==> src/rtl/fetch_pkg.sv <==
// ---------------------------------------------------------------------------
// fetch_pkg
// Shared types and constants for the instruction-fetch front end.
//   fetch_state_t : request FSM state (IDLE / WAIT / DROP)
//   fetch_entry_t : one fetch-buffer entry {pc, instr} at the default XLEN
//   RESET_PC_DEFAULT : PC loaded on reset unless overridden by the top
// ---------------------------------------------------------------------------
package fetch_pkg;

    localparam int FETCH_XLEN = 32;

    localparam logic [FETCH_XLEN-1:0] RESET_PC_DEFAULT = 32'h0000_0060;

    typedef enum logic [1:0] {
        IDLE = 2'd0,
        WAIT = 2'd1,
        DROP = 2'd2
    } fetch_state_t;

    typedef struct packed {
        logic [FETCH_XLEN-1:0] pc;
        logic [FETCH_XLEN-1:0] instr;
    } fetch_entry_t;

endpackage

==> src/rtl/fetch_fifo.sv <==
// ---------------------------------------------------------------------------
// fetch_fifo
// Circular fetch buffer with head/tail pointers and a separate occupancy
// count. A flush empties the buffer in one cycle and overrides enq/deq.
// Ports:
//   clk, rst     : clock, synchronous active-low reset
//   flush        : drop all entries (wins over enq/deq)
//   enq/enq_data : push an entry (ignored when full)
//   deq          : pop the head (ignored when empty)
//   deq_valid    : head entry present
//   deq_data     : head entry, read straight from storage
//   count        : occupied entries
// ---------------------------------------------------------------------------
module fetch_fifo
    import fetch_pkg::*;
#(
    parameter int  DEPTH   = 4,
    parameter type entry_t = fetch_entry_t
) (
    input  logic                         clk,
    input  logic                         rst,
    input  logic                         flush,
    input  logic                         enq,
    input  entry_t                       enq_data,
    input  logic                         deq,
    output logic                         deq_valid,
    output entry_t                       deq_data,
    output logic [$clog2(DEPTH+1)-1:0]   count
);

    localparam int PTR_W = $clog2(DEPTH);
    localparam int CNT_W = $clog2(DEPTH+1);
    localparam logic [CNT_W-1:0] FULL_CNT = CNT_W'(DEPTH);

    entry_t             mem [DEPTH];
    logic [PTR_W-1:0]   head;
    logic [PTR_W-1:0]   tail;
    logic               do_enq;
    logic               do_deq;

    assign do_enq    = enq && (count != FULL_CNT);
    assign do_deq    = deq && (count != '0);
    assign deq_valid = (count != '0);
    assign deq_data  = mem[head];

    // Pointers wrap naturally because DEPTH is a power of two.
    always_ff @(posedge clk) begin
        if (!rst || flush) begin
            head  <= '0;
            tail  <= '0;
            count <= '0;
        end else begin
            if (do_enq) tail <= tail + 1'b1;
            if (do_deq) head <= head + 1'b1;
            case ({do_enq, do_deq})
                2'b10:   count <= count + 1'b1;
                2'b01:   count <= count - 1'b1;
                default: count <= count;
            endcase
        end
    end

    // Storage carries data only, so it is left out of reset.
    always_ff @(posedge clk) begin
        if (do_enq && !flush) mem[tail] <= enq_data;
    end

endmodule

==> src/rtl/if_fetch_unit.sv <==
// ---------------------------------------------------------------------------
// if_fetch_unit
// RV32I instruction-fetch front end: PC register, single-outstanding imem
// request/response handshake, prioritised redirect mux and a DEPTH-entry
// fetch buffer feeding the IF/ID register.
// Ports:
//   clk, rst                    : clock, synchronous active-low reset
//   imem_read, imem_address     : registered fetch request (held until resp)
//   imem_resp, imem_rdata       : response strobe and instruction word
//   redir_mem_valid/_pc         : MEM-stage correction (highest priority)
//   redir_id_valid/_pc          : ID-stage predicted-taken redirect
//   deq_ready                   : ID accepts the head instruction
//   deq_valid, deq_pc, deq_instr: buffer head, straight from storage
//   buf_count                   : occupied buffer entries
// ---------------------------------------------------------------------------
module if_fetch_unit
    import fetch_pkg::*;
#(
    parameter int              XLEN     = 32,
    parameter int              DEPTH    = 4,
    parameter logic [XLEN-1:0] RESET_PC = RESET_PC_DEFAULT
) (
    input  logic                       clk,
    input  logic                       rst,
    output logic                       imem_read,
    output logic [XLEN-1:0]            imem_address,
    input  logic                       imem_resp,
    input  logic [XLEN-1:0]            imem_rdata,
    input  logic                       redir_mem_valid,
    input  logic [XLEN-1:0]            redir_mem_pc,
    input  logic                       redir_id_valid,
    input  logic [XLEN-1:0]            redir_id_pc,
    input  logic                       deq_ready,
    output logic                       deq_valid,
    output logic [XLEN-1:0]            deq_pc,
    output logic [XLEN-1:0]            deq_instr,
    output logic [$clog2(DEPTH+1)-1:0] buf_count
);

    localparam int CNT_W = $clog2(DEPTH+1);
    localparam logic [CNT_W-1:0] FULL_CNT = CNT_W'(DEPTH);

    typedef struct packed {
        logic [XLEN-1:0] pc;
        logic [XLEN-1:0] instr;
    } entry_t;

    fetch_state_t    state;
    fetch_state_t    state_next;
    logic [XLEN-1:0] fetch_pc;
    logic            redir;
    logic [XLEN-1:0] redir_target;
    logic            issue;
    logic            accept;
    entry_t          enq_entry;
    entry_t          head_entry;

    // MEM correction outranks the ID prediction; targets are word aligned.
    always_comb begin
        redir        = redir_mem_valid || redir_id_valid;
        redir_target = redir_mem_valid ? redir_mem_pc : redir_id_pc;
        redir_target[1:0] = 2'b00;
    end

    always_ff @(posedge clk) begin
        if (!rst) state <= IDLE;
        else      state <= state_next;
    end

    always_comb begin
        state_next = state;
        case (state)
            IDLE: if (!redir && (buf_count != FULL_CNT)) state_next = WAIT;
            // A response in the redirect cycle is consumed and discarded,
            // so only an unanswered request needs the DROP state.
            WAIT: begin
                if (imem_resp)  state_next = IDLE;
                else if (redir) state_next = DROP;
            end
            DROP: if (imem_resp) state_next = IDLE;
            default: state_next = IDLE;
        endcase
    end

    always_comb begin
        issue  = (state == IDLE) && (state_next == WAIT);
        accept = (state == WAIT) && imem_resp && !redir;
    end

    // imem_read tracks the next state so it stays high for the whole
    // handshake and drops the cycle after the response.
    always_ff @(posedge clk) begin
        if (!rst) begin
            imem_read <= 1'b0;
            fetch_pc  <= RESET_PC;
        end else begin
            imem_read <= (state_next != IDLE);
            if (redir)       fetch_pc <= redir_target;
            else if (accept) fetch_pc <= imem_address + XLEN'(4);
        end
    end

    // Address is captured only on issue, keeping it stable mid-handshake.
    always_ff @(posedge clk) begin
        if (issue) imem_address <= fetch_pc;
    end

    assign enq_entry = '{pc: imem_address, instr: imem_rdata};

    fetch_fifo #(
        .DEPTH   (DEPTH),
        .entry_t (entry_t)
    ) u_fifo (
        .clk       (clk),
        .rst       (rst),
        .flush     (redir),
        .enq       (accept),
        .enq_data  (enq_entry),
        .deq       (deq_ready),
        .deq_valid (deq_valid),
        .deq_data  (head_entry),
        .count     (buf_count)
    );

    assign deq_pc    = head_entry.pc;
    assign deq_instr = head_entry.instr;

endmodule

==> config.mk <==
export PLATFORM = asap7
export DESIGN_NAME = if_fetch_unit
export DESIGN_NICKNAME = d
export VERILOG_FILES = /design/src/rtl/fetch_pkg.sv /design/src/rtl/fetch_fifo.sv /design/src/rtl/if_fetch_unit.sv
export SDC_FILE = /design/constraint.sdc
export NUM_CORES = 1
export LEC_CHECK = 0
export BUFFER_PORTS_ARGS = -buffer_cell BUFx3_ASAP7_75t_R
export CELL_PAD_IN_SITES_DETAIL_PLACEMENT = 0
export CELL_PAD_IN_SITES_GLOBAL_PLACEMENT = 1
export CORE_UTILIZATION = 40
export CORNER = BC
export CTS_BUF_LIST = BUFx2_ASAP7_75t_R
export DETAILED_ROUTE_END_ITERATION = 16
export PLACE_DENSITY = 0.82
export SLEW_MARGIN = 25
export SYNTH_ARGS = -nofsm -noshare
export SYNTH_HDL_FRONTEND = slang
export SYNTH_SLANG_ARGS = --single-unit
==> constraint.sdc <==
# times in ps, capacitances in fF
create_clock -name clk -period 720 [get_ports clk]
set_clock_uncertainty 5 [all_clocks]
set_input_delay 180 -clock clk [delete_from_list [all_inputs] [get_ports clk]]
set_output_delay 180 -clock clk [all_outputs]
set_load 1 [all_outputs]
# Yosys cells after proc, flatten, opt, wreduce, memory -nomap -nowiden
# Memories as Yosys holds them, arrays and structs flattened. A register that Yosys moved wholly into a read port is not among the register bits.
# Cells that the tools add are included.
[word_totals] reg_bits=74 ram_bits=256 in_bits=102 output_inout_bits=101 mem_count=1
[op_classes] addsub=5 eq_ne=6 muxes=13 n_bitwise=1 reduce_logical=17
[mem_list] memory="u_fifo.mem" words=4 word_bits=64 rd=1 rd_ports_with_merged_regs=1 write_ports=1 line="fetch_fifo.sv:35" text="entry_t mem [DEPTH];"
[op_table] cell="2-to-1 mux 32 bit" count=3
[op_table] cell="adder 32 x 3 -> 32 bit, second input constant" count=1
[op_table] cell="2-to-1 mux 2 bit" count=6
[op_table] cell="logical AND 1 bit" count=7
[op_table] cell="equality test 2 x 1 -> 1 bit, second input constant" count=3
[op_table] cell="case mux 2 bit (3 select lines)" count=1
[op_table] cell="case mux 3 bit (2 select lines)" count=1
[op_table] cell="nonzero test 2 bit" count=3
[op_table] cell="adder 2 x 1 -> 2 bit, second input constant" count=2
[op_table] cell="equality test 2 bit, second input constant" count=2
[op_table] cell="adder 3 x 1 -> 3 bit, second input constant" count=1
[op_table] cell="inequality test 3 bit, second input constant" count=1
[op_table] cell="nonzero test 3 bit" count=1
[op_table] cell="subtractor 3 x 1 -> 3 bit, second input constant" count=1
[op_table] cell="logical NOT 1 bit" count=2
[op_table] cell="logical NOT 2 bit" count=1
[op_table] cell="logical OR 1 bit" count=2
[op_table] cell="2-to-1 mux 1 bit" count=2
[op_table] cell="OR reduction 2 bit" count=1
[op_table] cell="NOT 1 bit" count=1

# Longest topological paths before layout
# Gate-level depths: netlist of run 1.
[logic_depth] depth_word=7 ltp_mapped=9

# By module
# A second synthesis of run 1 with hierarchy kept.
[hier_totals] hier_cells=1981 area_unflattened_um2=242.013
[modules_own_cells] mod="fetch_fifo" n_inst=1 cells_per_inst=1553 area_each_um2=188.636 seq_area_each_um2=77.274
[modules_own_cells] mod="if_fetch_unit" n_inst=1 cells_per_inst=428 area_each_um2=53.377 seq_area_each_um2=19.537

# Worst setup path before layout of run 1
# OpenSTA, ideal clock, no wires.
[synth_path] kind="input-to-reg" startpoint="input port redir_id_valid" endpoint="memory u_fifo.mem[0][62] (netlist bit)" setup_ps=15.1 arrival_time_ps=341.4 t_required_ps=699.9 path_slack_ps=358.6 cell_stages=9 cell_sequence="BUFx6f > OR5x1 > BUFx3 > OR4x1 > BUFx3 > BUFx6f > BUFx12f > NAND2x1 > OA21x2"
[synth_between] elab_chain_len=7
[synth_lines] item="start: declaration" line="if_fetch_unit.sv:31" text="input logic redir_id_valid,"
[synth_lines] item="logical OR 1 bit (*)" line="if_fetch_unit.sv:60" text="redir = redir_mem_valid || redir_id_valid;"
[synth_lines] item="logical NOT 1 bit (*)" line="fetch_fifo.sv:65, if_fetch_unit.sv:87"
[synth_lines] item="logical AND 1 bit" line="if_fetch_unit.sv:87" text="accept = (state == WAIT) && imem_resp && !redir;"
[synth_lines] item="logical AND 1 bit" line="fetch_fifo.sv:41" text="assign do_enq = enq && (count != FULL_CNT);"
[synth_lines] item="logical AND 1 bit (*)" line="fetch_fifo.sv:65" text="if (do_enq && !flush) mem[tail] <= enq_data;"
[synth_lines] item="2-to-1 mux 1 bit (*)" line="fetch_fifo.sv:65"
[synth_lines] item="2-to-1 mux 1 bit (implied by the code) (*)" line="fetch_fifo.sv:65"
[synth_lines] item="end: declaration" line="fetch_fifo.sv:35"
# Every way passes the cells marked *; elsewhere a longest branch is shown, timed or not.

==> results of run 1 <==
-- cells by family after synthesis --
logic type / after synthesis
compound gates: 581
simple gates: 550
flops: 332
buf+inv: 310
xor+xnor: 13
-- cell type report --
class                           count  area share (%)
Clock buffer                       89            2.64
Clock inverter                     11           0.285
Inverter                          179            3.19
Multi-Input combinational cell   1144            44.5
Sequential cell                   332            39.4
Tap cell                          174            2.07
Timing Repair Buffer              216            7.86
-- routing by layer --
metal / up-vias / part of all wire (%) / track usage [%]
M6: 0 / 0 / 0
M3: 773 / 46 / 16.4
M7: - / 0 / 0
M2: 8292 / 41 / 20.1
M4: 157 / 9.7 / 2.57
M5: 0 / 3.0 / 2.15
M1: 6224 / - / -
-- per-stage QoR --
stage               total power [mW]  setup WS, ps  instances  cell area [µm²]
finish                          1.57           178       2145              246
global route                    1.63           161       2145              246
CTS                             1.59           180       2145              246
detailed placement              1.17           198       2045              238
global placement                1.17           200       2045              238
floorplan                       1.06           359       1786              225
-- path summary, 6_finish.rpt --
| path | end | slack, ps | cells past startpoint |
|---|---|---|---|
| hold reg to reg | imem_address[16] | 36 | 2 |
| setup / recovery | deq_instr[28] | 178 | 4 |
| hold / removal | imem_address[16] | 36 | 2 |
| setup reg to reg | u_fifo.mem[2][27] | 395 | 6 |
-- sequential cells by signal, summed over array words and instances, names as in the netlist, named ones only --
signal	flops
u_fifo.tail	2
imem_address	32
u_fifo.count	3
imem_read	1
state	2
u_fifo.mem	256
fetch_pc	32
u_fifo.head	2
-- power groups by stage --
| stage | logic (mW) | clock network [mW] | registers, mW |
|---|---|---|---|
| 6_report | 0.331 | 0.425 | 0.816 |
| 5_1_grt | 0.348 | 0.463 | 0.818 |
| 4_1_cts | 0.334 | 0.436 | 0.816 |
| 3_5_place_dp | 0.333 | 0 | 0.841 |
| 3_3_place_gp | 0.331 | 0 | 0.841 |
| 2_1_floorplan | 0.227 | 0 | 0.837 |
-- worst max-delay path, delay by kind of cell (launching register included) --
family,cells,cell delay (ps)
DFF,1,121
AOI/OAI and AO/OA,2,57
buffers and inverters,2,66
-- synth_stat cells, types with 2 or more instances --
library cell	count
AND2x2	75
AND3x1	12
AND4x1	8
AND5x1	2
AO21x1	268
AO221x1	21
AO222x2	3
AO22x1	3
AO32x1	11
AOI211x1	2
BUFx2	83
BUFx3	42
BUFx6f	4
DFFHQNx1	332
INVx1	179
NAND2x1	242
NOR2x1	158
NOR3x1	2
OA211x2	77
OA21x2	190
OAI21x1	5
OR2x2	8
OR3x1	18
OR4x1	16
OR5x1	8
XNOR2x2	10
XOR2x2	2
-- cells in the final DEF, fill, tap and decap left out, drive strengths merged, types with 11 or more instances in the layout --
| master | instances |
|---|---|
| DFFHQN | 332 |
| BUF | 305 |
| AO21 | 268 |
| NAND2 | 242 |
| OA21 | 190 |
| INV | 190 |
| NOR2 | 158 |
| OA211 | 77 |
| AND2 | 75 |
| AO221 | 21 |
| OR3 | 18 |
| OR4 | 16 |
| AND3 | 12 |
| AO32 | 11 |
| XNOR2 | 11 |
==> results.cfg, run 1 <==
[clock_tree]
cts_buffer_depth = 3
post_cts_resized = 0
clk_pin_slew_ps = 19
numClockSinks = 332
htree_levels = 2
clockRootBuffer = BUFx2
cts_setup_buffers = 0
clkLatencyLatePin_ps = 81
cts_tree = built
cts_made_buffers = 59
cts_hold_buf = 0

[detailed_routing]
totalWireLength_mm = 4.72
wire_per_inst_um = 2.20
dr_wl_m4_um = 456
drc_errors = 0
drt_iter0_drc = 239
routed_via_density = 7.20
dr.pass1.iters = 4
wl_m2_mm = 1.94
wl_m3_mm = 2.18
drtAntennaViolNets = 0
vias = 15400

[floorplan]
core_area_um2 = 556
dieArea_um2 = 660
io_pins = 203
num_rows = 87
die_w_um = 25.7
fp.dieH_um = 25.7
floorplan.initialDensity_pct = 40.4

[layout]
area_growth_pct = 9.36
postLayoutCoreUtil_pct = 44.2
fillers = 2782
drive_above_1_share_pct = 35.0
diodes = 0
seq_area_um2 = 96.9
multi_input_area_um2 = 109
final_nets = 2034

[yosys]
ys_seq_elements = 332
synthFlopType = DFFHQNx1
syn_nets = 1888
synth-warning-count = 1
synth_cell_types = 32
seq_area_frac_synth_pct = 43.1
async_reset_ff_share_pct = 0
synthAdderAreaFrac_pct = 0
synthCells = 1786
synth_comb_area_leader = compound AO/OA/AOI/OAI gates
yosys.area_share.xor_xnor_pct = 0.935
synth_compound_area_share_pct = 25.9
synth_area_leaders = DFFHQNx1 (43%), AO21x1 (10%), NAND2x1 (9.4%)
synth_area_per_cell_um2 = 0.126
syn_area_um2 = 225
yosysTopAreaCellShare_pct = 43.1
synth-simple-area-share_pct = 21.8
yosys.area.top_type = DFFHQNx1

[worst_setup_path]
start_kind = flop
required_ps = 535
rr_startpoint = state[0]
path_class = flop to output pin
crit_chain = BUFx6f > OA211x2 > AO21x1 > BUFx3
crit_fanout = 82
slowest_stage = DFFHQNx3
cpPeakStageDelay_ps = 121
end_kind = output pin
arrival_ps = 357

[timing]
rsz0062_at_grt = false
finalSetupViolCount = 0
hold_violations = 0
relSlewSlack_pct = 25.4
fmax_mhz = 1840
holdWs_ps = 36.2
fin_crit_sh_pct = 75.3
tns_ps = 0
layout_min_cycle_time_ps = 542
finalMaxSlewViolations = 0
max_slew.worst_pin.slew_ps = 239

[pwr]
switchingPower_mw = 0.433
p_seq_share_pct = 51.9
ir_drop_v = 0.00114
internal-power_mw = 1.14
switching_share_pct = 27.6
pwr-share-comb_pct = 21.0
leakage_nw = 160
powerDensity_nw_per_um2 = 6400
clkPwrFrac_pct = 27.0

[placement]
io_buffers = 198
finalWeightedCongestion = 0.545
place_hpwl_mm = 3.06

[flow_run]
max-cap-violations = 0

[global_route]
grt_max_degree = 83
grt_overflow = 0
first_global_vias = 14200
grt_pass1_wl_mm = 7.33
grt_usage_pct = 8.45

[outcome]
status = finished clean

[hold_path]
hold_class = flop to flop
worstHoldStart = fetch_pc[16]
No activity file was read; power rests on OpenSTA's default activity.
==> inputs of run 2 (changes only) <==
Settings changed: ABC_AREA from default to 1, PLACE_DENSITY 0.82 to 0.83.
Clock period 720 ps to 510 ps, I/O delays scaled along.
==> results.cfg, run 2 <==
[yosys]
yosys.area_share.xor_xnor_pct = 0.343
synthFlopType = DFFHQNx1
yosysTopAreaCellShare_pct = 41.4
synth-simple-area-share_pct = 20.3
synth_area_leaders = DFFHQNx1 (41%), AO21x1 (16%), NAND2x1 (9.7%)
ys_seq_elements = 332
seq_area_frac_synth_pct = 41.4
async_reset_ff_share_pct = 0
synth_compound_area_share_pct = 27.9
synthAdderAreaFrac_pct = 0
synthCells = 1925
yosys.area.top_type = DFFHQNx1
synth_comb_area_leader = compound AO/OA/AOI/OAI gates
synth-warning-count = 1
synth_cell_types = 31
syn_nets = 2027
syn_area_um2 = 234
yosysMostFrequentCell = AO21x1
netlist_top_cells_count = AO21x1 (438), DFFHQNx1 (332), NAND2x1 (260)
synth_area_per_cell_um2 = 0.121

[timing]
rsz0062_at_grt = false
fin_crit_sh_pct = 85.0
max_slew.worst_pin.slew_ps = 191
relSlewSlack_pct = 40.3
hold_violations = 0
finalMaxSlewViolations = 0
fmax_mhz = 2310
setup_ws_ps = 76.3
finalSetupViolCount = 0
layout_min_cycle_time_ps = 434
tns_ps = 0

[clock_tree]
cts_buffer_depth = 3
cts_tree = built
htree_levels = 2
clk_pin_slew_ps = 19
cts_made_buffers = 58
cts_hold_buf = 0
numClockSinks = 332
clockRootBuffer = BUFx2
post_cts_resized = 0
clkLatencyLatePin_ps = 83
cts_setup_buffers = 0

[detailed_routing]
vias = 15900
drtAntennaViolNets = 0
routed_via_density = 6.97
wire_per_inst_um = 2.18
dr.pass1.iters = 4
drt_iter0_drc = 286
totalWireLength_mm = 4.97
drc_errors = 0

[floorplan]
num_rows = 89
core_area_um2 = 580
floorplan.initialDensity_pct = 40.3
dieArea_um2 = 685
io_pins = 203
fp.dieH_um = 26.2
die_w_um = 26.2

[worst_setup_path]
rr_startpoint = state[1]
start_kind = flop
end_kind = output pin
path_class = flop to output pin
required_ps = 378
rrSetupSlack_ps = 210
arrival_ps = 301
worstReg2RegEnd = fetch_pc[27]
crit_fanout = 41
r2r_cells = 7

[pwr]
ir_drop_v = 0.00201
leakage_nw = 165
powerDensity_nw_per_um2 = 8570

[global_route]
grt_usage_pct = 8.77
grt_overflow = 0
grt_pass1_wl_mm = 7.73
first_global_vias = 15100
grt_max_degree = 129

[layout]
largestRegisters = u_fifo.mem: 256 flops, fetch_pc: 32 flops, imem_address: 32 flops
final_cell_mix = AO21x1 (438), DFFHQNx1 (330), NAND2x1 (258)
fillers = 2923
final_nets = 2163
top_register = u_fifo.mem
diodes = 0
area_growth_pct = 8.63
final_common_cell = AO21x1
drive_above_1_share_pct = 24.4
postLayoutCoreUtil_pct = 43.8
largest_reg_flops = 256

[hold_path]
worstHoldEndpoint = fetch_pc[5]
worstHoldStart = fetch_pc[5]
worstHoldPathCells = 1
hold_class = flop to flop

[outcome]
status = finished clean

[placement]
finalWeightedCongestion = 0.583
io_buffers = 198
place_hpwl_mm = 3.36
pre_cts_ws_ps = 113

[flow_run]
max-cap-violations = 0
-- run 2: cell families after synthesis --
group           Yosys count
simple gates            523
buf+inv                 382
xor+xnor                  5
flops                   332
compound gates          683
-- run 2: metal layers --
layer  share of wire, %  track usage, %  vias up  routed length (µm)
M1                    -               -     6445                   -
M2                   40            20.4     8488                2000
M3                   46            17.3      810                2280
M4                   11            3.26      156                 562
M5                  2.7            1.93        2                 132
M6                    0               0        0                   0
M7                    0               0        -                   0
-- run 2: where the power goes --
group / switching (mW) / internal, mW
Combinational: 0.174 / 0.261
Sequential: 0.0659 / 1.08
Clock: 0.381 / 0.214
Total: 0.620 / 1.55
-- run 2: worst max-delay path: stages, from the launching register on --
cell      delay [ps]
DFFHQNx2          80
INVx2             11
BUFx3             41
AO21x1            27
AO21x1            17
NAND2x1           12
BUFx3             14
-- run 2: worst max path at each step --
stage | cells past startpoint | from | slack, ps | to
finish | 6 | flop | 76 | deq_pc[29]
global route | 6 | flop | 57 | deq_pc[29]
CTS | 5 | flop | 71 | deq_pc[31]
detailed placement | 7 | redir_mem_valid | 113 | fetch_pc[23]
global placement | 7 | redir_mem_valid | 117 | fetch_pc[27]
floorplan | 8 | redir_mem_valid | 213 | u_fifo.mem[0][62]
-- run 2: area by class of cell --
cell class,instances,area [µm²],area share (%)
clock buffers,77,5.61,2.21
clock inverters,24,1.71,0.672
inverters,239,10.6,4.16
multi-input cells,1211,113,44.7
flip-flops and latches,332,96.8,38.1
well taps,178,5.19,2.04
repair buffers,219,20.6,8.10
-- run 2: through the flow --
step	instance area [µm²]	cells	power, mW	hold slack [ps]
2_1_floorplan	234	1925	1.48	30.2
3_3_place_gp	247	2179	1.62	31.3
3_5_place_dp	247	2179	1.62	31.4
4_1_cts	254	2280	2.19	31.5
5_1_grt	254	2280	2.25	32.3
6_report	254	2280	2.18	31.4
==> inputs of run 3 (changes only) <==
Settings changed: CELL_PAD_IN_SITES_DETAIL_PLACEMENT 0 to default, CELL_PAD_IN_SITES_GLOBAL_PLACEMENT 1 to default, PLACE_DENSITY 0.83 to 0.7.
Clock period 510 ps to 475 ps, I/O delays scaled along.
==> results.cfg, run 3 (same netlist as run 2, synthesis figures left out) <==
[outcome]
status = finished clean

[layout]
diodes = 0
largest_reg_flops = 256
final_cell_mix = AO21x1 (438), DFFHQNx1 (330), NAND2x1 (258)
final_nets = 2178
largestRegisters = u_fifo.mem: 256 flops, fetch_pc: 32 flops, imem_address: 32 flops
area_growth_pct = 8.68
final_common_cell = AO21x1
stdcell_area_um2 = 254
top_register = u_fifo.mem
drive_above_1_share_pct = 24.7

[flow_run]
max-cap-violations = 0

[pwr]
ir_drop_v = 0.00163
powerDensity_nw_per_um2 = 9140
leakage_nw = 165
p_total_mw = 2.32

[clock_tree]
cts_hold_buf = 0
numClockSinks = 332
clkLatencyLatePin_ps = 81
cts_tree = built
cts_buffer_depth = 3
cts_setup_buffers = 0
htree_levels = 2
cts_made_buffers = 58
post_cts_resized = 0
clockRootBuffer = BUFx2
clk_pin_slew_ps = 18

[global_route]
first_global_vias = 15200
grt_usage_pct = 8.82
grt_pass1_wl_mm = 7.76
grt_overflow = 0
grt_max_degree = 129

[worst_setup_path]
arrival_ps = 286
rrSetupSlack_ps = 191
crit_fanout = 36
slowest_stage = DFFHQNx2
cpPeakStageDelay_ps = 45
crit_chain = INVx2 > BUFx6f > AO21x1 > AO21x1 > NAND2x1 > BUFx3
start_kind = flop
cpMostUsedCell = AO21x1
path_class = flop to output pin
required_ps = 351
end_kind = output pin
cp_num_buf_inv = 3
crit_family = buffers and inverters

[timing]
setup_ws_ps = 65.0
fin_crit_sh_pct = 86.3
tns_ps = 0
hold_violations = 0
max_slew.worst_pin.slew_ps = 169
relSlewSlack_pct = 47.3
finalSetupViolCount = 0
fmax_mhz = 2440
layout_min_cycle_time_ps = 410
finalMaxSlewViolations = 0
rsz0062_at_grt = false

[detailed_routing]
wire_per_inst_um = 2.17
drc_errors = 0
drtAntennaViolNets = 0
routed_via_density = 6.93
vias = 15900
totalWireLength_mm = 4.97
dr.pass1.iters = 4
drt_iter0_drc = 296

[floorplan]
core_area_um2 = 580
num_rows = 89
dieArea_um2 = 685
fp.dieH_um = 26.2
io_pins = 203
floorplan.initialDensity_pct = 40.3
die_w_um = 26.2

[placement]
finalWeightedCongestion = 0.609
io_buffers = 198
dpl_cell_area_um2 = 247
pre_cts_ws_ps = 91.7
place_hpwl_mm = 3.45

[hold_path]
hold_class = flop to flop
-- run 3: final cells by class --
| class | count | area [µm²] |
|---|---|---|
| sequential | 332 | 96.8 |
| timing repair buffer | 234 | 21.2 |
| inverter | 239 | 10.6 |
| clock buffer | 81 | 5.90 |
| clock inverter | 14 | 0.904 |
| multi-input combinational | 1211 | 113 |
| fill | 2935 | 326 |
| tap | 178 | 5.19 |
-- run 3: path summary, 6_finish.rpt --
kind | depth (start not counted) | endpoint | startpoint
worst max register to register | 7 | u_fifo.mem[1][55] | state[0]
worst min register to register | 1 | fetch_pc[6] | fetch_pc[6]
worst max-delay path | 6 | deq_pc[31] | flop
worst min-delay path | 1 | fetch_pc[6] | fetch_pc[6]
-- run 3: report_power, final --
part	switching, mW	internal [mW]	total (mW)
combinational	0.187	0.280	0.468
clock	0.391	0.233	0.624
sequential	0.0708	1.16	1.23
total	0.649	1.67	2.32
-- run 3: stage by stage --
step	hold slack (ps)	util, %	instances
CTS	31.7	43.8	2289
global placement	31.4	42.6	2194
finish	31.8	43.8	2289
detailed placement	31.6	42.6	2194
global route	32.1	43.8	2289
floorplan	30.2	-	1925
-- run 3: metal layers --
layer | track usage (%) | wire (µm)
M6 | 0 | 0
M3 | 17.3 | 2290
M2 | 20.4 | 2000
M5 | 2.15 | 168
M4 | 3.28 | 518
M7 | 0 | 0
